`config.mk`:
```
export PLATFORM = asap7
export DESIGN_NAME = fp_accumulator
export DESIGN_NICKNAME = d
export VERILOG_FILES = /design/src/rtl/fp_accumulator.sv
export SDC_FILE = /design/constraint.sdc
export NUM_CORES = 1
export LEC_CHECK = 0
export ABC_CLOCK_PERIOD_IN_PS = 240
export BUFFER_PORTS_ARGS = -buffer_cell BUFx2_ASAP7_75t_R
export CAP_MARGIN = 30
export CORE_MARGIN = 2
export CORE_UTILIZATION = 54
export CORNER = BC
export CTS_BUF_LIST = BUFx4_ASAP7_75t_R BUFx8_ASAP7_75t_R BUFx16f_ASAP7_75t_R
export DETAILED_ROUTE_END_ITERATION = 6
export GPL_ROUTABILITY_DRIVEN = 0
export PLACE_DENSITY = 0.87
export SYNTH_ARGS = -nofsm -noshare
export SYNTH_HDL_FRONTEND = slang
export SYNTH_SLANG_ARGS = --single-unit
```
`constraint.sdc`:
```
# times in ps, capacitances in fF
create_clock -name clk -period 240 [get_ports clk]
set_input_delay 24 -clock clk [delete_from_list [all_inputs] [get_ports clk]]
set_output_delay 24 -clock clk [all_outputs]
set_load 2 [all_outputs]
```
`src/rtl/fp_accumulator.sv`:
```
// Streaming float accumulator: sums LEN terms through an external combinational fp_adder.
// Optional ReLU on the result when FP_ACC_RELU_EN is defined.
module fp_accumulator #(
  parameter int N   = 32,
  parameter int LEN = 4
) (
  input  logic         clk,
  input  logic         rst_n,
  input  logic         clr,
  input  logic         in_valid,
  output logic         in_ready,
  input  logic [N-1:0] in_data,
  output logic         out_valid,
  input  logic         out_ready,
  output logic [N-1:0] out_data,
  output logic [N-1:0] add_a,
  output logic [N-1:0] add_b,
  input  logic [N-1:0] add_result
);

  localparam int CW = $clog2(LEN) + 1;
  localparam logic [0:0] ACCUM = 1'b0;
  localparam logic [0:0] DONE  = 1'b1;

  logic [0:0]    state;
  logic [N-1:0]  acc;
  logic [CW-1:0] cnt;
  logic [N-1:0]  out_word;
  logic          started;
  logic          accept;
  logic          last;
  logic [N-1:0]  sum_next;
  logic [N-1:0]  result;

  // started keeps in_ready low during reset and for the first edge after release
  assign in_ready  = started && (state == ACCUM);
  assign out_valid = (state == DONE);
  assign out_data  = out_word;
  assign add_a     = acc;
  assign add_b     = in_data;
  assign accept    = in_valid && in_ready;
  assign last      = (cnt == CW'(LEN - 1));

  // The adder cannot produce zero-based sums, so the first term bypasses it
  assign sum_next = (cnt == '0) ? in_data : add_result;

`ifdef FP_ACC_RELU_EN
  assign result = sum_next[N-1] ? '0 : sum_next;
`else
  assign result = sum_next;
`endif

  always_ff @(posedge clk or negedge rst_n) begin
    if (!rst_n) begin
      state    <= ACCUM;
      acc      <= '0;
      cnt      <= '0;
      out_word <= '0;
      started  <= 1'b0;
    end else begin
      started <= 1'b1;
      if (clr) begin
        state <= ACCUM;
        acc   <= '0;
        cnt   <= '0;
      end else begin
        case (state)
          ACCUM: begin
            if (accept) begin
              acc <= sum_next;
              cnt <= cnt + 1'b1;
              if (last) begin
                state    <= DONE;
                out_word <= result;
              end
            end
          end
          DONE: begin
            if (out_ready) begin
              state <= ACCUM;
              cnt   <= '0;
            end
          end
          default: state <= ACCUM;
        endcase
      end
    end
  end

endmodule

```
==> results.sh, run 1 <==
export IMPL_outcome="finished, final reports clean"
export IMPL_slowest_delay_ps=55
export IMPL_worstMarginPinSlew_ps=114
export IMPL_core_area_um2=95.5
export IMPL_rows=36
export IMPL_slowest_stage="DFFASRHQNx1"
export IMPL_finClkSkew_ps=2.34
export IMPL_drc=0
export IMPL_relSlewSlack=0.645
export IMPL_min_path_cells=3
export IMPL_root_buffer="BUFx4"
export IMPL_clock_path_buffers=2
export IMPL_reg2reg_from="out_valid$_DFF_PN0_"
export IMPL_hold_class="in -> reg"
export IMPL_leakage_uw=0.0345
export IMPL_filler_cell_count=471
export IMPL_synth_seq_cells=69
export IMPL_crit_arrival_ps=249
export IMPL_ant_nets=0
export IMPL_track_usage=0.0879
export IMPL_cts_tree="built"
export IMPL_power_density_nw_per_um2=18900
export IMPL_crit_fanout=32
export IMPL_syn_inst=379
export IMPL_drive_gt1_frac=0.520
export IMPL_synthAdderAreaFrac=0
export IMPL_fp_dieArea_um2=194
export IMPL_via_per_inst=6.43
export IMPL_drt_iter0_drc=102
export IMPL_synth_simple_area_share=0.132
export IMPL_finalCritPeriodShare=0.902
export IMPL_hold_end="out_data[1]$_DFFE_PN0P_"
export IMPL_firstDrtPassIters=4
export IMPL_synth_xor_area_frac=0
export IMPL_ir_worst_vdd_v=0.00604
export IMPL_htree_levels=3
export IMPL_netlist_area_um2=53.2
export IMPL_syn_avg_cell_area_um2=0.140
export IMPL_post_route_min_period_ps=217
export IMPL_synth_comb_area_leader="compound AO/OA/AOI/OAI gates"
export IMPL_grt_pass1_wl_mm=2.20
export IMPL_top_usage_layer="M2"
export IMPL_hold_viol_final=0
export IMPL_rsz0062_at_grt="no"
export IMPL_worstPathCellList="AND4x2 > NAND2x2 > AO21x2"
export IMPL_reg2reg_depth=3
export IMPL_ctsResizeCount=0
export IMPL_yosys_top_cells_area="DFFASRHQNx1 49%, AO21x2 6.3%, INVx1 5.9%, AND3x1 5.6%, AO22x2 5.5%"
export IMPL_dp_cells=640
export IMPL_setup_violations=0
export IMPL_endpoint_kind="flip-flop"
export IMPL_wl_per_cell_um=2.08
export IMPL_tns_ps=0
export IMPL_fmax_mhz=4620
export IMPL_fin_cells=689
export IMPL_m4_usage=0.0416
export IMPL_netlist_cell_type_count=28
export IMPL_grt_max_degree=35
export IMPL_hold_start="add_result[1]"
export IMPL_setup_worst_path_class="reg -> reg"
export IMPL_critPathRequiredTime_ps=272
export IMPL_dieWidth_um=13.9
export IMPL_maxSlewViolCount=0
export IMPL_synthArstFlopShare=1.00
export IMPL_synth_top_area_share=0.492
export IMPL_ys_seq_area_frac=0.492
export IMPL_reg2reg_to="out_data[27]$_DFFE_PN0P_"
export IMPL_cts_clk_slew_worst_paths_ps=17
export IMPL_rrSetupSlack_ps=23
export IMPL_numCtsBuffers=9
export IMPL_wirelength_mm=1.44
export IMPL_io_pins=167
export IMPL_die_height_um=13.9
export IMPL_portBuffers=166
export IMPL_start_kind="flip-flop"
export IMPL_yosysTopAreaCell="DFFASRHQNx1"
export IMPL_clkLatencyLatePin_ps=46
export IMPL_grt_overflow_total=0
export IMPL_synth_top_flop_cell="DFFASRHQNx1"
export IMPL_m3_usage=0.170
export IMPL_use_m2=0.175
export IMPL_cts_sinks=69
export IMPL_dr_total_vias=4430
export IMPL_ys_warnings_count=1
export IMPL_dpl_hpwl_mm=1.11
export IMPL_syn_to_final_growth_pct=32.0
export IMPL_final_nets=681
export IMPL_initial_utilization=0.557
export IMPL_grt_pass1_vias=4222
export IMPL_synth_compound_area_frac=0.218
export IMPL_max_cap_viol_count=0
export IMPL_diodes=0
## flip-flops by register name, indices dropped and copies added (netlist names)
signal     count
add_a         32
out_data      32
cnt            3
out_valid      1
started        1
## power breakdown
group	switching, µW	internal [µW]	leakage [µW]	total (µW)
registers	32.8	390	0.00709	423
logic	304	314	0.0262	618
clock network	162	121	0.00115	283
total	499	825	0.0345	1320
## routing by layer
metal	wire length [µm]	vias up
M3	650	445
M1	-	1591
M5	121	0
M2	454	2276
M6	0	0
M4	209	118
M7	0	-
## cell type report
| class | count | area (µm²) | area share |
|---|---|---|---|
| sequential | 69 | 26.2 | 0.373 |
| inverter | 73 | 3.22 | 0.0459 |
| multi-input combinational | 181 | 18.6 | 0.265 |
| clock buffer | 10 | 1.09 | 0.0156 |
| clock inverter | 6 | 0.452 | 0.00644 |
| tap | 72 | 2.10 | 0.0299 |
| timing repair buffer | 208 | 15.5 | 0.220 |
| tie | 70 | 3.06 | 0.0436 |
## stage by stage
stage / setup WS (ps) / total power [µW] / hold slack, ps / instance area [µm²] / util
after floorplan: 77.4 / 891 / 7.10 / 56.2 / -
after global placement: 45.8 / 1030 / 37.9 / 66.2 / 0.693
after detailed placement: 41.5 / 1040 / 37.5 / 66.2 / 0.693
after CTS: 37.0 / 1330 / 0.00650 / 69.9 / 0.732
after global routing: 20.3 / 1370 / 0.0810 / 70.2 / 0.735
final: 23.5 / 1320 / 1.30 / 70.2 / 0.735
## worst max-delay path: cells and delay by family (launching register included)
kind | cells | cell delay (ps)
AO/OA/AOI/OAI | 1 | 29
AND/OR/NAND/NOR | 2 | 94
flip-flops | 1 | 55
## cell usage in the layout, fill, tap and decap left out, drive strengths merged
cell type and count:
BUF 218, OAI21 1, TIEHI 70, AO22 32
OA211 3, AND3 34, AND2 34, INV 79
DFFASRHQN 69, OR3 2, OR4 2, NAND3 1
NOR2 1, OA21 1, AOI21 1, AO21 66
AO221 1, AND4 1, NAND2 1
## worst max path at each step
stage	from	to	depth (start not counted)
3_5_place_dp	started$_DFF_PN0_	out_data[14]$_DFFE_PN0P_	4
4_1_cts	started$_DFF_PN0_	out_data[4]$_DFFE_PN0P_	4
2_1_floorplan	cnt[0]$_DFFE_PN0P_	out_data[10]$_DFFE_PN0P_	5
3_3_place_gp	started$_DFF_PN0_	out_data[6]$_DFFE_PN0P_	4
5_1_grt	started$_DFF_PN0_	out_data[0]$_DFFE_PN0P_	4
6_report	out_valid$_DFF_PN0_	out_data[27]$_DFFE_PN0P_	3
## Yosys cell counts, drive strengths merged, types with 2 or more instances
master,n
BUF,55
AND2,34
OA211,3
OR4,2
DFFASRHQN,69
AND3,34
AO21,66
AO22,32
OR3,2
INV,73
## timing repair
action,in CTS,in global routing
hold buffers,29,4
endpoints found under the hold margin,48,4
setup buffers,0,0
## cells by family (layout without fill, tap and decap cells)
group           after synthesis  count (layout)
compound gates              105             105
simple gates                 76              76
flops                        69              69
buf+inv                     128             297
other cells                   1              70
No activity file was read; power rests on OpenSTA's default activity.
==> run 2: changes to the inputs <==
Settings changed: CTS_BUF_LIST BUFx4_ASAP7_75t_R BUFx8_ASAP7_75t_R BUFx16f_ASAP7_75t_R to BUFx16f_ASAP7_75t_R.
==> run 2 against run 1 <==
  * Sequential share of layout area rose by 0.26 points
  * Critical endpoint is now out_data[29]$_DFFE_PN0P_
  * Sequential power is essentially flat
  * Wire length shrank 3.1%
==> results.sh, run 2 (synthesis gave the netlist of run 1 again) <==
export IMPL_finClkSkew_ps=2.97
export IMPL_holdWs_ps=9.17
export IMPL_cts_sinks=69
export IMPL_grt_pass1_vias=4055
export IMPL_p_total_uw=1590
export IMPL_numCtsBuffers=9
export IMPL_reg2reg_from="out_valid$_DFF_PN0_"
export IMPL_ctsResizeCount=0
export IMPL_slowest_stage="NAND2x2"
export IMPL_firstDrtPassIters=4
export IMPL_cts_tree="built"
export IMPL_grt_overflow_total=0
export IMPL_crit_family="simple AND/OR/NAND/NOR gates"
export IMPL_dr_total_vias=4266
export IMPL_post_route_min_period_ps=216
export IMPL_grt_pass1_wl_mm=2.13
export IMPL_root_buffer="BUFx16f"
export IMPL_utilization=0.730
export IMPL_maxSlewViolCount=0
export IMPL_dieWidth_um=13.9
export IMPL_tns_ps=0
export IMPL_rrSetupSlack_ps=24
export IMPL_initial_utilization=0.557
export IMPL_fmax_mhz=4620
export IMPL_rows=36
export IMPL_power_density_nw_per_um2=22800
export IMPL_p_comb_frac=0.381
export IMPL_layout_common_cells="167 x BUFx2, 72 x INVx1, 70 x TIEHIx1"
export IMPL_core_area_um2=95.5
export IMPL_wirelength_mm=1.39
export IMPL_outcome="finished, final reports clean"
export IMPL_io_pins=167
export IMPL_p_int_uw=1050
export IMPL_ant_nets=0
export IMPL_portBuffers=166
export IMPL_hold_class="in -> async"
export IMPL_worstPathCellList="AND4x2 > NAND2x2 > AO21x2"
export IMPL_rsz0062_at_grt="no"
export IMPL_worstMarginPinSlew_ps=111
export IMPL_finalWorstSetupSlack_ps=23.5
export IMPL_setup_worst_path_class="reg -> reg"
export IMPL_setup_violations=0
export IMPL_clockPowerShare=0.351
export IMPL_max_cap_viol_count=0
export IMPL_die_height_um=13.9
export IMPL_via_per_inst=6.49
export IMPL_reg2reg_depth=3
export IMPL_fp_dieArea_um2=194
export IMPL_slowest_delay_ps=54
export IMPL_grt_max_degree=35
export IMPL_syn_to_final_growth_pct=31.1
export IMPL_leakage_uw=0.0352
export IMPL_wl_per_cell_um=2.12
export IMPL_diodes=0
export IMPL_cts_clk_slew_worst_paths_ps=9
export IMPL_clkLatencyLatePin_ps=37
export IMPL_endpoint_kind="flip-flop"
export IMPL_track_usage=0.0854
export IMPL_drc=0
export IMPL_clock_path_buffers=2
export IMPL_final_nets=649
export IMPL_hold_viol_final=0
export IMPL_crit_arrival_ps=238
export IMPL_crit_cells=3
export IMPL_relSlewSlack=0.652
export IMPL_crit_fanout=32
export IMPL_dpl_hpwl_mm=1.11
export IMPL_start_kind="flip-flop"
export IMPL_finalCritPeriodShare=0.902
export IMPL_pre_cts_slack_ps=41.5
export IMPL_reg2reg_to="out_data[29]$_DFFE_PN0P_"
export IMPL_htree_levels=3
export IMPL_critPathRequiredTime_ps=261
export IMPL_layout_commonest_cell="BUFx2"
export IMPL_crit_buf_inv=0
export IMPL_ir_worst_vdd_v=0.00875
export IMPL_swShare=0.338
export IMPL_seqPwrFrac=0.268
export IMPL_drive_gt1_frac=0.494
export IMPL_p_switching_uw=537
export IMPL_drt_iter0_drc=86
## run 2: worst max path at each step
stage,end,from
final,out_data[29]$_DFFE_PN0P_,out_valid$_DFF_PN0_
after global routing,out_data[29]$_DFFE_PN0P_,out_valid$_DFF_PN0_
after CTS,out_data[5]$_DFFE_PN0P_,started$_DFF_PN0_
after detailed placement,out_data[14]$_DFFE_PN0P_,started$_DFF_PN0_
after global placement,out_data[6]$_DFFE_PN0P_,started$_DFF_PN0_
after floorplan,out_data[10]$_DFFE_PN0P_,cnt[0]$_DFFE_PN0P_
## run 2: per-stage QoR
stage | cells | instance area, µm²
CTS | 657 | 69.7
finish | 657 | 69.7
global route | 657 | 69.7
detailed placement | 640 | 66.2
global placement | 640 | 66.2
floorplan | 448 | 56.2
## run 2: cell type report
type                    instances  area (µm²)
multi-input cells             181        18.6
clock buffers                   9        2.89
tie cells                      70        3.06
repair buffers                176        13.1
flip-flops and latches         69        26.2
well taps                      72        2.10
inverters                      73        3.22
clock inverters                 7       0.510
fillers                       494        25.8
## run 2: timing repair
item	in CTS	in global routing
endpoints found under the hold margin	3	0
hold buffers	1	0
setup buffers	0	0
## run 2: layer usage
layer | vias up | track usage | routed length, µm
M6 | 0 | 0 | 0
M7 | - | 0 | 0
M5 | 0 | 0.0432 | 116
M4 | 109 | 0.0414 | 192
M3 | 412 | 0.163 | 628
M2 | 2218 | 0.174 | 453
M1 | 1527 | - | -
## run 2: power by group through the flow
stage / Combinational (µW) / Sequential, µW / Clock [µW]
after detailed placement: 607 / 431 / 0
after global placement: 598 / 430 / 0
after floorplan: 465 / 426 / 0
final: 605 / 426 / 557
after global routing: 634 / 429 / 568
after CTS: 609 / 427 / 556
==> run 3: changes to the inputs <==
Settings changed: MAX_ROUTING_LAYER set to M5, RECOVER_POWER set to 50.
==> run 3 against run 2 <==
  * Combinational power hardly changed
  * Largest cell class unchanged
  * Register-to-register slack improved by 8 ps
  * Non-clock buffer count unchanged
  * Clock power down 4.5%
==> results.sh, run 3 (synthesis gave the netlist of run 1 again) <==
export IMPL_clock_path_buffers=2
export IMPL_utilization=0.727
export IMPL_firstDrtPassIters=4
export IMPL_dpl_hpwl_mm=1.12
export IMPL_wirelength_mm=1.39
export IMPL_crit_arrival_ps=230
export IMPL_reg2reg_depth=4
export IMPL_reg2reg_from="started$_DFF_PN0_"
export IMPL_m2_length_um=439
export IMPL_core_area_um2=95.5
export IMPL_finClkSkew_ps=3.13
export IMPL_numCtsBuffers=9
export IMPL_rsz0062_at_grt="no"
export IMPL_setup_worst_path_class="reg -> reg"
export IMPL_track_usage=0.111
export IMPL_root_buffer="BUFx16f"
export IMPL_start_kind="flip-flop"
export IMPL_crit_fanout=32
export IMPL_layout_common_cells="169 x BUFx2, 76 x INVx1, 70 x TIEHIx1"
export IMPL_drive_gt1_frac=0.487
export IMPL_setup_violations=0
export IMPL_cts_tree="built"
export IMPL_fp_dieArea_um2=194
export IMPL_worstMarginPinSlew_ps=99.8
export IMPL_die_height_um=13.9
export IMPL_finalCritPeriodShare=0.870
export IMPL_post_route_min_period_ps=209
export IMPL_grt_overflow_total=0
export IMPL_rows=36
export IMPL_diodes=0
export IMPL_cts_setup_buffers=0
export IMPL_portBuffers=166
export IMPL_power_density_nw_per_um2=22500
export IMPL_final_nets=649
export IMPL_fmax_mhz=4790
export IMPL_wl_per_cell_um=2.12
export IMPL_endpoint_kind="flip-flop"
export IMPL_hold_class="in -> async"
export IMPL_drc=0
export IMPL_dr_total_vias=4226
export IMPL_outcome="finished, final reports clean"
export IMPL_syn_to_final_growth_pct=30.6
export IMPL_rrSetupSlack_ps=31
export IMPL_via_per_inst=6.43
export IMPL_cts_sinks=69
export IMPL_layout_commonest_cell="BUFx2"
export IMPL_ctsResizeCount=0
export IMPL_dr_wl_m4_um=190
export IMPL_dieWidth_um=13.9
export IMPL_maxSlewViolCount=0
export IMPL_tns_ps=0
export IMPL_cp_endpoint="out_data[0]$_DFFE_PN0P_"
export IMPL_initial_utilization=0.557
export IMPL_critical_path_startpoint="started$_DFF_PN0_"
export IMPL_dr_wl_m3_um=636
export IMPL_ir_worst_vdd_v=0.00843
export IMPL_grt_pass1_wl_mm=2.11
export IMPL_cts_clk_slew_worst_paths_ps=9
export IMPL_drt_iter0_drc=62
export IMPL_ant_nets=0
export IMPL_io_pins=167
export IMPL_critPathRequiredTime_ps=261
export IMPL_relSlewSlack=0.688
export IMPL_grt_pass1_vias=4061
export IMPL_leakage_uw=0.0349
export IMPL_reg2reg_to="out_data[0]$_DFFE_PN0P_"
export IMPL_hold_viol_final=0
export IMPL_max_cap_viol_count=0
export IMPL_grt_max_degree=35
export IMPL_clkLatencyLatePin_ps=37
export IMPL_htree_levels=3
## run 3: cell types whose count changed in the layout (fill, tap and decap cells not counted)
cell	previous run	this run
BUFx2	167	169
BUFx3	6	5
BUFx6f	3	2
INVx1	72	76
INVx3	3	1
INVx4	1	0
INVx5	1	0
## run 3: timing repair
| item | 4_1_cts | 5_1_grt |
|---|---|---|
| hold buffers | 1 | 0 |
| hold endpoints to repair | 1 | 0 |
| setup endpoints to repair | 0 | 0 |
## run 3: metal layers
layer  GRT usage  up-vias  part of all wire
M1             -     1527                 -
M2         0.166     2199              0.32
M3         0.163      389              0.46
M4        0.0435      111              0.14
M5        0.0482        0             0.090
M6             -        0                 0
M7             -        -                 0
## run 3: worst min path at each step
stage,startpoint,to
after floorplan,rst_n,add_a[0]$_DFFE_PN0P_
after global placement,rst_n,add_a[2]$_DFFE_PN0P_
after detailed placement,rst_n,add_a[1]$_DFFE_PN0P_
after CTS,add_result[25],out_data[25]$_DFFE_PN0P_
after global routing,rst_n,add_a[1]$_DFFE_PN0P_
final,rst_n,add_a[1]$_DFFE_PN0P_
## run 3: cell type report
cell class              instances  area [µm²]
well taps                      72        2.10
fillers                       498        26.1
flip-flops and latches         69        26.2
tie cells                      70        3.06
clock inverters                 7       0.350
multi-input cells             181        18.6
repair buffers                176        13.0
inverters                      73        3.22
clock buffers                   9        2.89
## run 3: critical path, cell delays in order, from the launching register on
cell,delay [ps]
DFFASRHQNx1,47
INVx1,11
AND4x2,37
NAND2x2,55
AO21x2,28
## run 3: power by group
part	switching, µW	leakage, µW	internal [µW]	total, µW
combinational	299	0.0247	305	603
clock	186	0.00310	347	532
sequential	33.1	0.00709	394	427
total	518	0.0349	1040	1560
## run 3: metrics by stage
| step | hold slack [ps] | instance area (µm²) | setup WS (ps) | cells | power, µW |
|---|---|---|---|---|---|
| 2_1_floorplan | 7.10 | 56.2 | 77.4 | 448 | 891 |
| 3_3_place_gp | 37.6 | 66.2 | 45.2 | 640 | 1030 |
| 3_5_place_dp | 37.6 | 66.2 | 42.1 | 640 | 1040 |
| 4_1_cts | 9.81 | 69.5 | 39.2 | 657 | 1570 |
| 5_1_grt | 8.66 | 69.5 | 23.9 | 657 | 1610 |
| 6_report | 8.68 | 69.5 | 31.1 | 657 | 1560 |
